File: config.mk
export PLATFORM = ihp-sg13g2
export DESIGN_NAME = crossing_barrier_driver
export DESIGN_NICKNAME = d
export VERILOG_FILES = /design/src/rtl/crossing_barrier_driver.sv
export SDC_FILE = /design/constraint.sdc
export NUM_CORES = 1
export LEC_CHECK = 0
export BUFFER_PORTS_ARGS = -buffer_cell sg13g2_buf_2
export CORE_AREA = 35 35 98 101
export CTS_BUF_LIST = sg13g2_buf_8
export DETAILED_ROUTE_END_ITERATION = 10
export DIE_AREA = 0 0 133 136
export PLACE_DENSITY = 0.74
export SYNTH_ARGS = -nofsm -noshare
export SYNTH_HDL_FRONTEND = slang
export SYNTH_SLANG_ARGS = --single-unit
File: constraint.sdc
create_clock -name clk -period 1.7 [get_ports clk]
set_input_delay 0.17 -clock clk [delete_from_list [all_inputs] [get_ports clk]]
set_output_delay 0.17 -clock clk [all_outputs]
set_load 0.005 [all_outputs]
File: src/rtl/crossing_barrier_driver.sv
// Purpose : railway crossing actuator stage; sequences warning, barrier travel, lamp flashing, bell, latched fault.
// Latency : all outputs registered, one cycle from the sampling edge (decoded from the next state).
// Backpressure: none; requests and limit switches are sampled every cycle, a fault holds until reset.
// Ports   : clk/reset (sync, active-high); enable, gate, red_light requests; limit_up/limit_down switches;
//           lamp_l/lamp_r, bell, motor_dn/motor_up drives; barrier_down status; fault latch.
module crossing_barrier_driver #(
    parameter int WARN_CYC   = 8,
    parameter int FLASH_CYC  = 4,
    parameter int TRAVEL_MAX = 16
) (
    input  logic clk,
    input  logic reset,
    input  logic enable,
    input  logic gate,
    input  logic red_light,
    input  logic limit_up,
    input  logic limit_down,
    output logic lamp_l,
    output logic lamp_r,
    output logic bell,
    output logic motor_dn,
    output logic motor_up,
    output logic barrier_down,
    output logic fault
);

    localparam int PH_TOP = (WARN_CYC > TRAVEL_MAX) ? WARN_CYC : TRAVEL_MAX;
    localparam int PW     = $clog2(PH_TOP + 1);
    localparam int FW     = $clog2(FLASH_CYC + 1);

    localparam logic [PW-1:0] WARN_LAST   = PW'(WARN_CYC - 1);
    localparam logic [PW-1:0] TRAVEL_LAST = PW'(TRAVEL_MAX - 1);
    localparam logic [FW-1:0] FLASH_LAST  = FW'(FLASH_CYC - 1);

    typedef enum logic [2:0] {
        S_IDLE,
        S_WARN,
        S_LOWERING,
        S_DOWN,
        S_RAISING,
        S_FAULT
    } state_t;

    state_t          state;
    state_t          state_nxt;
    logic [PW-1:0]   phase_cnt;
    logic [PW-1:0]   phase_nxt;
    logic [FW-1:0]   flash_cnt;
    logic            both_limits;
    logic            warn_done;
    logic            travel_done;
    logic            lamps_act_nxt;

    assign both_limits = limit_up & limit_down;
    // Counter is cleared on state entry, so it reads N-1 on the Nth edge after entry.
    assign warn_done   = (phase_cnt == WARN_LAST);
    assign travel_done = (phase_cnt == TRAVEL_LAST);

    always_comb begin
        state_nxt = state;
        case (state)
            S_IDLE: begin
                if (enable && (gate || red_light)) state_nxt = S_WARN;
            end
            S_WARN: begin
                if (warn_done) begin
                    if (gate)           state_nxt = S_LOWERING;
                    else if (red_light) state_nxt = S_WARN;
                    else                state_nxt = S_IDLE;
                end else if (!gate && !red_light) begin
                    state_nxt = S_IDLE;
                end
            end
            S_LOWERING: begin
                if (limit_down)       state_nxt = S_DOWN;
                else if (!gate)       state_nxt = S_RAISING;
                else if (travel_done) state_nxt = S_FAULT;
            end
            S_DOWN: begin
                if (!gate) state_nxt = S_RAISING;
            end
            S_RAISING: begin
                if (limit_up)         state_nxt = S_IDLE;
                else if (gate)        state_nxt = S_LOWERING;
                else if (travel_done) state_nxt = S_FAULT;
            end
            S_FAULT: state_nxt = S_FAULT;
            default: state_nxt = S_IDLE;
        endcase
        // Mechanically impossible switch combination overrides everything.
        if (both_limits) state_nxt = S_FAULT;
    end

    always_comb begin
        phase_nxt = '0;
        if (state_nxt == state) begin
            case (state)
                // Saturate in WARN so a late gate request lowers on the very next edge.
                S_WARN:                phase_nxt = warn_done ? phase_cnt : phase_cnt + 1'b1;
                S_LOWERING, S_RAISING: phase_nxt = phase_cnt + 1'b1;
                default:               phase_nxt = '0;
            endcase
        end
    end

    // Lamps also stay lit in IDLE while the controller still asks for red,
    // so the flash rhythm is not restarted across a raise-then-rewarn.
    assign lamps_act_nxt = (state_nxt != S_IDLE) || (enable && red_light);

    always_ff @(posedge clk) begin
        if (reset) begin
            state        <= S_IDLE;
            phase_cnt    <= '0;
            flash_cnt    <= '0;
            lamp_l       <= 1'b0;
            lamp_r       <= 1'b0;
            bell         <= 1'b0;
            motor_dn     <= 1'b0;
            motor_up     <= 1'b0;
            barrier_down <= 1'b0;
            fault        <= 1'b0;
        end else begin
            state        <= state_nxt;
            phase_cnt    <= phase_nxt;
            bell         <= (state_nxt == S_WARN) || (state_nxt == S_LOWERING) ||
                            (state_nxt == S_RAISING) || (state_nxt == S_FAULT);
            motor_dn     <= (state_nxt == S_LOWERING);
            motor_up     <= (state_nxt == S_RAISING);
            barrier_down <= (state_nxt == S_DOWN);
            fault        <= (state_nxt == S_FAULT);

            if (!lamps_act_nxt) begin
                flash_cnt <= '0;
                lamp_l    <= 1'b0;
                lamp_r    <= 1'b0;
            end else if (!(lamp_l || lamp_r)) begin
                // Activation edge: left lamp always lights first.
                flash_cnt <= '0;
                lamp_l    <= 1'b1;
                lamp_r    <= 1'b0;
            end else if (flash_cnt == FLASH_LAST) begin
                flash_cnt <= '0;
                lamp_l    <= ~lamp_l;
                lamp_r    <= ~lamp_r;
            end else begin
                flash_cnt <= flash_cnt + 1'b1;
            end
        end
    end

endmodule

==> results.yml, run 1 <==
critical_path:
  crit_required_ns: 1.72
  cp-end-kind: "flip-flop"
  cp.arrival_ns: 1.57
  cp-start-kind: "flip-flop"
  criticalPathCategory: "flip-flop to flip-flop"
  worstPathMaxFanout: 6
floorplan:
  core_sq_um: 3800
  die_x_um: 133
  dieArea_sq_um: 18100
  tapCellCount: 0
  die_h_um: 136
  ios: 14
  num_rows: 16
  initial_utilization_pct: 53.5
final_layout:
  regArea_sq_um: 882
  drive_gt1_share_pct: 15.6
  fin_nets: 174
  syn_to_final_growth_pct: 15.4
  n_antenna_cell: 0
  multi_input_area_sq_um: 992
  final.fill_count: 205
drt:
  vias: 982
  first_pass_iters: 4
  antenna_left: 0
  wl_per_cell_um: 22.1
  viasPerCell: 5.88
  wirelength_um: 3680
  route.detailed.drc: 0
  drt_iter0_markers: 79
synthesis:
  yosys_warnings: 1
  synthTopCellsByArea: "dfrbpq_1, and2_1, nor2_1"
  synthCells: 126
  synth_top_area_cell: "dfrbpq_1"
  synth_cell_type_count: 30
  synth_top_area_share_pct: 43.3
  synth_area_sq_um: 2040
  yosysSeqAreaShare_pct: 43.3
  synth.avg_cell_area_sq_um: 16.2
  ys_seq_elements: 18
timing:
  finalWorstSetupSlack_ns: 0.149
  tightestPinTransition_ns: 0.264
  timing_hold_violations_final: 0
  slew_headroom_pct: 89.5
  skew_ns: 0.00135
  rsz0062_at_grt: "no"
  setup_viol: 0
  min_period_ns: 1.55
  final.setup.tns_ns: 0
  period_share_pct: 91.2
  drv_slew: 0
  fmax_mhz: 645
  drv_fanout: 0
power:
  switching_share_pct: 16.9
  leakage_uw: 0.102
  power.internal_uw: 850
  power_density_nw_per_um2: 435
  pwr-share-seq_pct: 58.6
  p_clk_share_pct: 32.5
  ir_drop_uv: 2670
  pwr-share-comb_pct: 8.9
  switchingPower_uw: 173
cts:
  cts_buffers: 5
  cts_root_buf: "buf_8"
  cts.clk_slew.worst_paths_ns: 0.02
  ctsLongestPathBuffers: 2
  insertion_delay_ns: 0.14
  cts_tree: "done"
  htree_num_levels: 2
  numClockSinks: 18
  postCtsHoldBufs: 0
global_route:
  antenna_found_initial: 0
  grt-ovfl-total: 0
  grt_pass1_vias: 925
  track_usage_pct: 2.82
  grt_first_pass_wirelength_um: 5580
  grt_max_degree: 9
job:
  maxCapViolCount: 0
place:
  routabilityCongestion: 0.504
  preCtsSetupSlack_ns: 0.106
  place_hpwl_um: 2940
  port-buffer-count: 13
min_path:
  hp-class: "primary input to flip-flop"
run_status:
  status: "completed"
==> layout by cell type, fill, tap and decap left out <==
cell type	count
nand4_1	5
nor2b_2	2
xnor2_1	3
mux2_1	1
or3_2	1
nor4_1	5
o21ai_1	10
a22oi_1	2
nor2_2	1
mux2_2	1
nor4_2	1
buf_8	5
and3_1	5
inv_1	9
and2_1	11
nand2_1	3
dfrbpq_1	18
nor2_1	13
or2_1	2
nand3_1	3
nor3_1	5
a221oi_1	6
nor2b_1	4
nand2b_1	5
or2_2	1
a21oi_1	3
buf_1	7
buf_2	14
xor2_1	1
tiehi	18
a21o_1	2
==> power by group through the flow <==
stage	clock (uW)	combinational [uW]	sequential, uW
global placement	0	86.9	603
floorplan	0	72.2	601
global route	351	102	601
detailed placement	0	88.8	604
finish	332	91.1	600
CTS	340	89.1	600
==> routing by layer <==
| layer | wire length (um) | global-route usage, % | vias to the layer above |
|---|---|---|---|
| Metal1 | - | - | 526 |
| Metal2 | 1880 | 6.95 | 419 |
| Metal3 | 1610 | 4.55 | 35 |
| Metal4 | 184 | 0.0761 | 2 |
| Metal5 | 5 | 0 | - |
==> cell families after synthesis <==
kind of cell    share of synthesized area [%]
mux                                      1.87
other cells                             0.357
simple gates                             31.6
buf+inv                                  7.58
xor+xnor                                 2.85
flops                                    43.3
compound gates                           12.4
==> layout make-up <==
| class | instances | area share [%] |
|---|---|---|
| tie | 18 | 5.56 |
| clock buffer | 5 | 5.02 |
| clock inverter | 2 | 0.463 |
| sequential | 18 | 37.5 |
| timing repair buffer | 21 | 7.57 |
| multi-input combinational | 96 | 42.2 |
| inverter | 7 | 1.62 |
==> per-stage QoR <==
stage               power [uW]  cell area, sq um  std cells  hold slack (ns)  util (%)
finish                    1020              2350        167            0.210      61.8
global route              1050              2350        167            0.209      61.8
CTS                       1030              2330        164            0.203      61.2
detailed placement         693              2200        157            0.266      57.8
global placement           690              2200        157            0.263      57.8
floorplan                  674              2160        143            0.229         -
==> critical path, cell delays in order (launching register included) <==
cell,delay [ns]
dfrbpq_1,0.23
and3_1,0.16
nand4_1,0.23
a221oi_1,0.19
buf_2,0.12
o21ai_1,0.08
a221oi_1,0.25
and3_1,0.16
==> registers in the layout, summed over array words and instances, names as in the netlist <==
signal,flops
motor_up,1
phase_cnt,5
lamp_l,1
state,3
fault,1
lamp_r,1
motor_dn,1
barrier_down,1
bell,1
flash_cnt,3
==> worst paths after layout <==
kind,endpoint,cells after the start,startpoint,slack (ns)
worst max-delay path,phase_cnt[1]$_SDFFE_PP0P_,7,phase_cnt[1]$_SDFFE_PP0P_,0.15
worst min-delay path,lamp_l$_SDFFE_PP0P_,2,reset,0.21
worst min register to register,flash_cnt[2]$_SDFF_PP0_,2,flash_cnt[2]$_SDFF_PP0_,0.27
worst max register to register,phase_cnt[1]$_SDFFE_PP0P_,7,phase_cnt[1]$_SDFFE_PP0P_,0.15
==> Yosys cell counts, drive strengths merged <==
cell / instances
tiehi: 1
xnor2: 3
and2: 11
a21oi: 3
and3: 5
nor3: 5
a21o: 2
inv: 7
a22oi: 2
o21ai: 10
nand3: 3
or3: 1
a221oi: 6
nand4: 5
nand2b: 5
buf: 4
nand2: 3
nor2: 14
or2: 3
xor2: 1
mux2: 2
dfrbpq: 18
nor2b: 6
nor4: 6
==> repair_timing <==
| item | 4_1_cts | 5_1_grt |
|---|---|---|
| gates resized for setup | 0 | 0 |
| setup buffers | 0 | 3 |
| setup endpoints to repair | 0 | 4 |
Power figures use the tool's default switching activity.
==> inputs of run 2 (changes only) <==
- PLACE_DENSITY: 0.74 -> not set
- PLACE_DENSITY_LB_ADDON: not set -> 0.1
- REMOVE_ABC_BUFFERS: not set -> 1
- clock period: 1.7 -> 1.4 ns (I/O delays scaled with it)
==> run 2 against run 1 <==
Clock skew hardly changed. Sequential share of layout area is 1.8 points lower. Combinational power is 34% higher. Hold slack worse by 0.032 ns. Critical path depth stayed put. Routed wire length is 3.8% lower. Via count is 5.5% higher. Critical endpoint unchanged.
==> results.yml, run 2 (synthesized netlist as in run 1, its figures left out) <==
final_layout:
  fin_nets: 189
  reg_top3: "phase_cnt (5), flash_cnt (3), state (3)"
  fin_util_pct: 65.0
  drive_gt1_share_pct: 17.6
  n_antenna_cell: 0
  largest_register: "phase_cnt"
  syn_to_final_growth_pct: 21.5
  layout_common_cells: "buf_1, tiehi, dfrbpq_1, buf_2, nor2_1"
  final_common_cell: "buf_1"
  largest_register_ffs: 5
power:
  switchingPower_uw: 212
  ir_drop_uv: 15800
  power.internal_uw: 1040
  leakage_uw: 0.0969
  switching_share_pct: 16.9
  power_density_nw_per_um2: 507
  p_clk_share_pct: 32.3
  pwr-share-seq_pct: 58.0
  pwr-share-comb_pct: 9.7
  total_power_uw: 1250
global_route:
  grt_pass1_vias: 979
  grt_max_degree: 9
  use_metal4_pct: 0
  grt_use_metal3_pct: 4.51
  grt-ovfl-total: 0
  top_usage_layer: "Metal2"
  antenna_found_initial: 0
  track_usage_pct: 2.82
  use_metal2_pct: 7.07
  grt_first_pass_wirelength_um: 5740
cts:
  cts.clk_slew.worst_paths_ns: 0.03
  insertion_delay_ns: 0.14
  htree_num_levels: 2
  cts_root_buf: "buf_8"
  ctsLongestPathBuffers: 2
  cts_tree: "done"
  cts_buffers: 5
  postCtsHoldBufs: 0
  numClockSinks: 18
timing:
  rsz0062_at_grt: "yes"
  tightestPinTransition_ns: 0.237
  skew_ns: 0.00171
  timing_hold_violations_final: 0
  drv_fanout: 0
  min_period_ns: 1.37
  final.setup.tns_ns: 0
  finalWorstSetupSlack_ns: 0.0257
  fmax_mhz: 728
  slew_headroom_pct: 90.6
  period_share_pct: 98.2
  setup_viol: 0
  drv_slew: 0
critical_path:
  crit_path_max_incr_delay_ns: 0.23
  worstPathMaxFanout: 4
  crit_required_ns: 1.42
  cp.arrival_ns: 1.40
  cp-end-kind: "flip-flop"
  crit_family: "simple AND/OR/NAND/NOR gates"
  rrSetupSlack_ns: 0.03
  criticalPathCategory: "flip-flop to flip-flop"
  startpoint: "state[0]$_SDFF_PP0_"
  critPathBufInv: 1
  rr_worst_depth: 7
  timing.rr.start: "state[0]$_SDFF_PP0_"
  cp-start-kind: "flip-flop"
  crit_top_cell: "a221oi_1"
  path_cells: "nor2b_2 -> nand4_1 -> a221oi_1 -> nand3_1 -> a221oi_1 -> buf_2 -> and3_1"
  r2r_end: "phase_cnt[1]$_SDFFE_PP0P_"
  slowest_stage: "a221oi_1"
place:
  port-buffer-count: 13
  place_hpwl_um: 2920
  preCtsSetupSlack_ns: -0.00428
  routabilityCongestion: 0.483
floorplan:
  core_sq_um: 3800
  dieArea_sq_um: 18100
  die_h_um: 136
  ios: 14
  initial_utilization_pct: 53.5
  tapCellCount: 0
  num_rows: 16
  die_x_um: 133
drt:
  route.detailed.drc: 0
  wl_per_cell_um: 19.5
  antenna_left: 0
  first_pass_iters: 4
  drt_iter0_markers: 103
  viasPerCell: 5.69
  vias: 1036
  wirelength_um: 3540
min_path:
  worstHoldStart: "reset"
  min_delay_worst_endpoint: "lamp_l$_SDFFE_PP0P_"
  min_path_cells: 2
  hp-class: "primary input to flip-flop"
job:
  maxCapViolCount: 0
run_status:
  status: "completed"
run 2: cell types whose count changed in the layout (fill, tap and decap cells not counted), sizes merged:
cell / delta
buf: +15
run 2: layout make-up:
class,count,area (sq um)
Clock buffer,5,118
Multi-Input combinational cell,96,1000
Inverter,7,38.1
Fill cell,197,1330
Tie cell,18,131
Sequential cell,18,884
Timing Repair Buffer,36,292
Clock inverter,2,10.9
run 2: stage by stage:
step,cell area (sq um),cells,hold slack [ns]
4_1_cts,2450,181,0.174
2_1_floorplan,2040,139,0.199
5_1_grt,2470,182,0.187
3_3_place_gp,2300,171,0.265
3_5_place_dp,2300,171,0.284
6_report,2470,182,0.178
run 2: layer usage:
layer   vias up  wire length [um]  part of all wire (%)
Metal4        0               198                   5.6
Metal1      555                 -                     -
Metal2      442              1800                    51
Metal3       39              1540                    43
Metal5        -                 0                     0
run 2: timing repair:
item / CTS / global route
resized for setup: 0 / 6
endpoints found under the setup margin: 4 / 15
setup buffers: 3 / 1
pin swaps: 3 / 7
run 2: how the worst max path moves through the flow:
stage	end	cells past startpoint
after detailed placement	phase_cnt[3]$_SDFFE_PP0P_	8
after global routing	phase_cnt[3]$_SDFFE_PP0P_	7
after floorplan	phase_cnt[1]$_SDFFE_PP0P_	6
final	phase_cnt[1]$_SDFFE_PP0P_	7
after global placement	phase_cnt[1]$_SDFFE_PP0P_	7
after CTS	phase_cnt[3]$_SDFFE_PP0P_	7
run 2: power groups by stage:
stage	Sequential (uW)	Clock (uW)	Combinational, uW
floorplan	736	0	65.5
global placement	732	0	113
detailed placement	732	0	116
CTS	727	417	119
global route	729	433	136
finish	727	405	122
==> inputs of run 3 (changes only) <==
- CELL_PAD_IN_SITES_DETAIL_PLACEMENT: not set -> 1
- CELL_PAD_IN_SITES_GLOBAL_PLACEMENT: not set -> 2
- CORE_AREA: 35 35 98 101 -> not set
- CORE_ASPECT_RATIO: not set -> 1.25
- CORE_MARGIN: not set -> 35
- CORE_UTILIZATION: not set -> 36
- DIE_AREA: 0 0 133 136 -> not set
==> run 3 against run 2 <==
Register-to-register slack got worse by 0.04 ns. Cell count up 12%. Sequential share of layout area decreased by 3.2 points. The run now ends with negative setup slack unresolved. Setup slack got worse by 0.044 ns. Core utilization shrank 14 points. Critical endpoint is now flash_cnt[1]$_SDFF_PP0_. Global-route usage grew 0.31 points. Fmax fell by 3.1%. Clock skew increased by 0.0026 ns.
==> results.yml, run 3 (synthesized netlist as in run 1, its figures left out) <==
cts:
  cts_root_buf: "buf_8"
  cts_buffers: 5
  cts.clk_slew.worst_paths_ns: 0.03
  ctsLongestPathBuffers: 2
  cts_tree: "done"
  insertion_delay_ns: 0.14
  htree_num_levels: 2
  numClockSinks: 18
global_route:
  antenna_found_initial: 0
  grt_max_degree: 9
  grt-ovfl-total: 0
  track_usage_pct: 3.14
  grt_pass1_vias: 1138
  grt_first_pass_wirelength_um: 7470
run_status:
  status: "complete, but fails checks"
  violations: "negative setup slack"
place:
  port-buffer-count: 13
  dpl_cell_area_sq_um: 2400
  place_hpwl_um: 3840
  routabilityCongestion: 0.489
floorplan:
  initial_utilization_pct: 38.2
  ios: 14
  core_sq_um: 5330
  tapCellCount: 0
  num_rows: 21
  die_h_um: 154
  dieArea_sq_um: 21100
  die_x_um: 137
timing:
  final.setup.tns_ns: -0.0840
  tightestPinTransition_ns: 0.222
  rsz0062_at_grt: "yes"
  setup_viol: 7
  fmax_mhz: 705
  timing_hold_violations_final: 0
  min_period_ns: 1.42
  drv_slew: 0
  drv_fanout: 0
  skew_ns: 0.00435
  period_share_pct: 101
  finalWorstSetupSlack_ns: -0.0183
  slew_headroom_pct: 91.2
min_path:
  worstHoldStart: "reset"
  hp-class: "primary input to flip-flop"
critical_path:
  cp.arrival_ns: 1.43
  worstPathMaxFanout: 5
  timing.rr.start: "phase_cnt[0]$_SDFFE_PP0P_"
  criticalPathCategory: "flip-flop to flip-flop"
  startpoint: "phase_cnt[0]$_SDFFE_PP0P_"
  cp-end-kind: "flip-flop"
  cp-start-kind: "flip-flop"
  crit_required_ns: 1.41
drt:
  antenna_left: 0
  drt_iter0_markers: 53
  drt-metal2-wl_um: 3080
  wirelength_um: 4840
  first_pass_iters: 4
  route.detailed.drc: 0
  viasPerCell: 5.36
  top_layer: "Metal4"
  wl_metal4_um: 39
  vias: 1089
  wl_per_cell_um: 23.8
  metal3WireLength_um: 1730
final_layout:
  largest_register: "phase_cnt"
  reg_top3: "phase_cnt (5), flash_cnt (3), state (3)"
  fin_util_pct: 51.4
  regArea_sq_um: 893
  drive_gt1_share_pct: 25.6
  final_common_cell: "buf_1"
  fin_nets: 210
  n_antenna_cell: 0
  multi_input_area_sq_um: 1050
  final.fill_count: 401
  syn_to_final_growth_pct: 34.7
  layout_common_cells: "buf_1, buf_2, tiehi"
  final_area_sq_um: 2740
  largest_register_ffs: 5
power:
  total_power_uw: 1300
  power_density_nw_per_um2: 474
  leakage_uw: 0.153
  ir_drop_uv: 4850
job:
  maxCapViolCount: 0
run 3: changes by cell type in the layout (fill, tap and decap cells not counted), sizes merged:
cell  delta
buf     +21
run 3: critical path: stages (launching register included):
cell      delay, ns
dfrbpq_1       0.19
and3_1         0.13
nand4_1        0.17
a221oi_1       0.25
buf_1          0.12
o21ai_1        0.10
nor4_2         0.14
buf_4          0.15
nor4_2         0.04
run 3: worst paths after layout:
kind                        endpoint  slack, ns  cells after the start
max          flash_cnt[1]$_SDFF_PP0_      -0.02                      8
min              lamp_r$_SDFFE_PP0P_       0.21                      2
min reg2reg  flash_cnt[2]$_SDFF_PP0_       0.30                      2
max reg2reg  flash_cnt[1]$_SDFF_PP0_      -0.02                      8
run 3: where the power goes:
part	switching [uW]	total [uW]	internal (uW)
logic	81.3	151	70.2
clock network	152	419	267
registers	8.93	729	720
run 3: stage by stage:
stage                     worst slack [ns]  cells  hold slack, ns
after floorplan                    -0.0870    139           0.199
after global routing               -0.0918    203           0.213
after detailed placement           -0.0399    181           0.283
after CTS                          -0.0237    196           0.199
final                              -0.0183    203           0.211
after global placement             -0.0235    181           0.264
run 3: per-layer routing:
layer	track usage, %	up-vias
Metal1	-	599
Metal2	8.74	486
Metal3	4.33	4
Metal4	0	0
Metal5	0	-
run 3: cell type report:
cell class	instances	area share, %
clock buffers	5	4.30
inverters	7	1.46
tie cells	18	4.77
repair buffers	57	18.1
multi-input cells	96	38.4
clock inverters	2	0.397
flip-flops and latches	18	32.6
run 3: timing repair:
action                                 4_1_cts  5_1_grt
hold buffers                                 0        0
setup endpoints to repair                    9       15
pin swaps                                   11       15
endpoints found under the hold margin        0        0
setup buffers                                8        7
gates resized for setup                     13       10
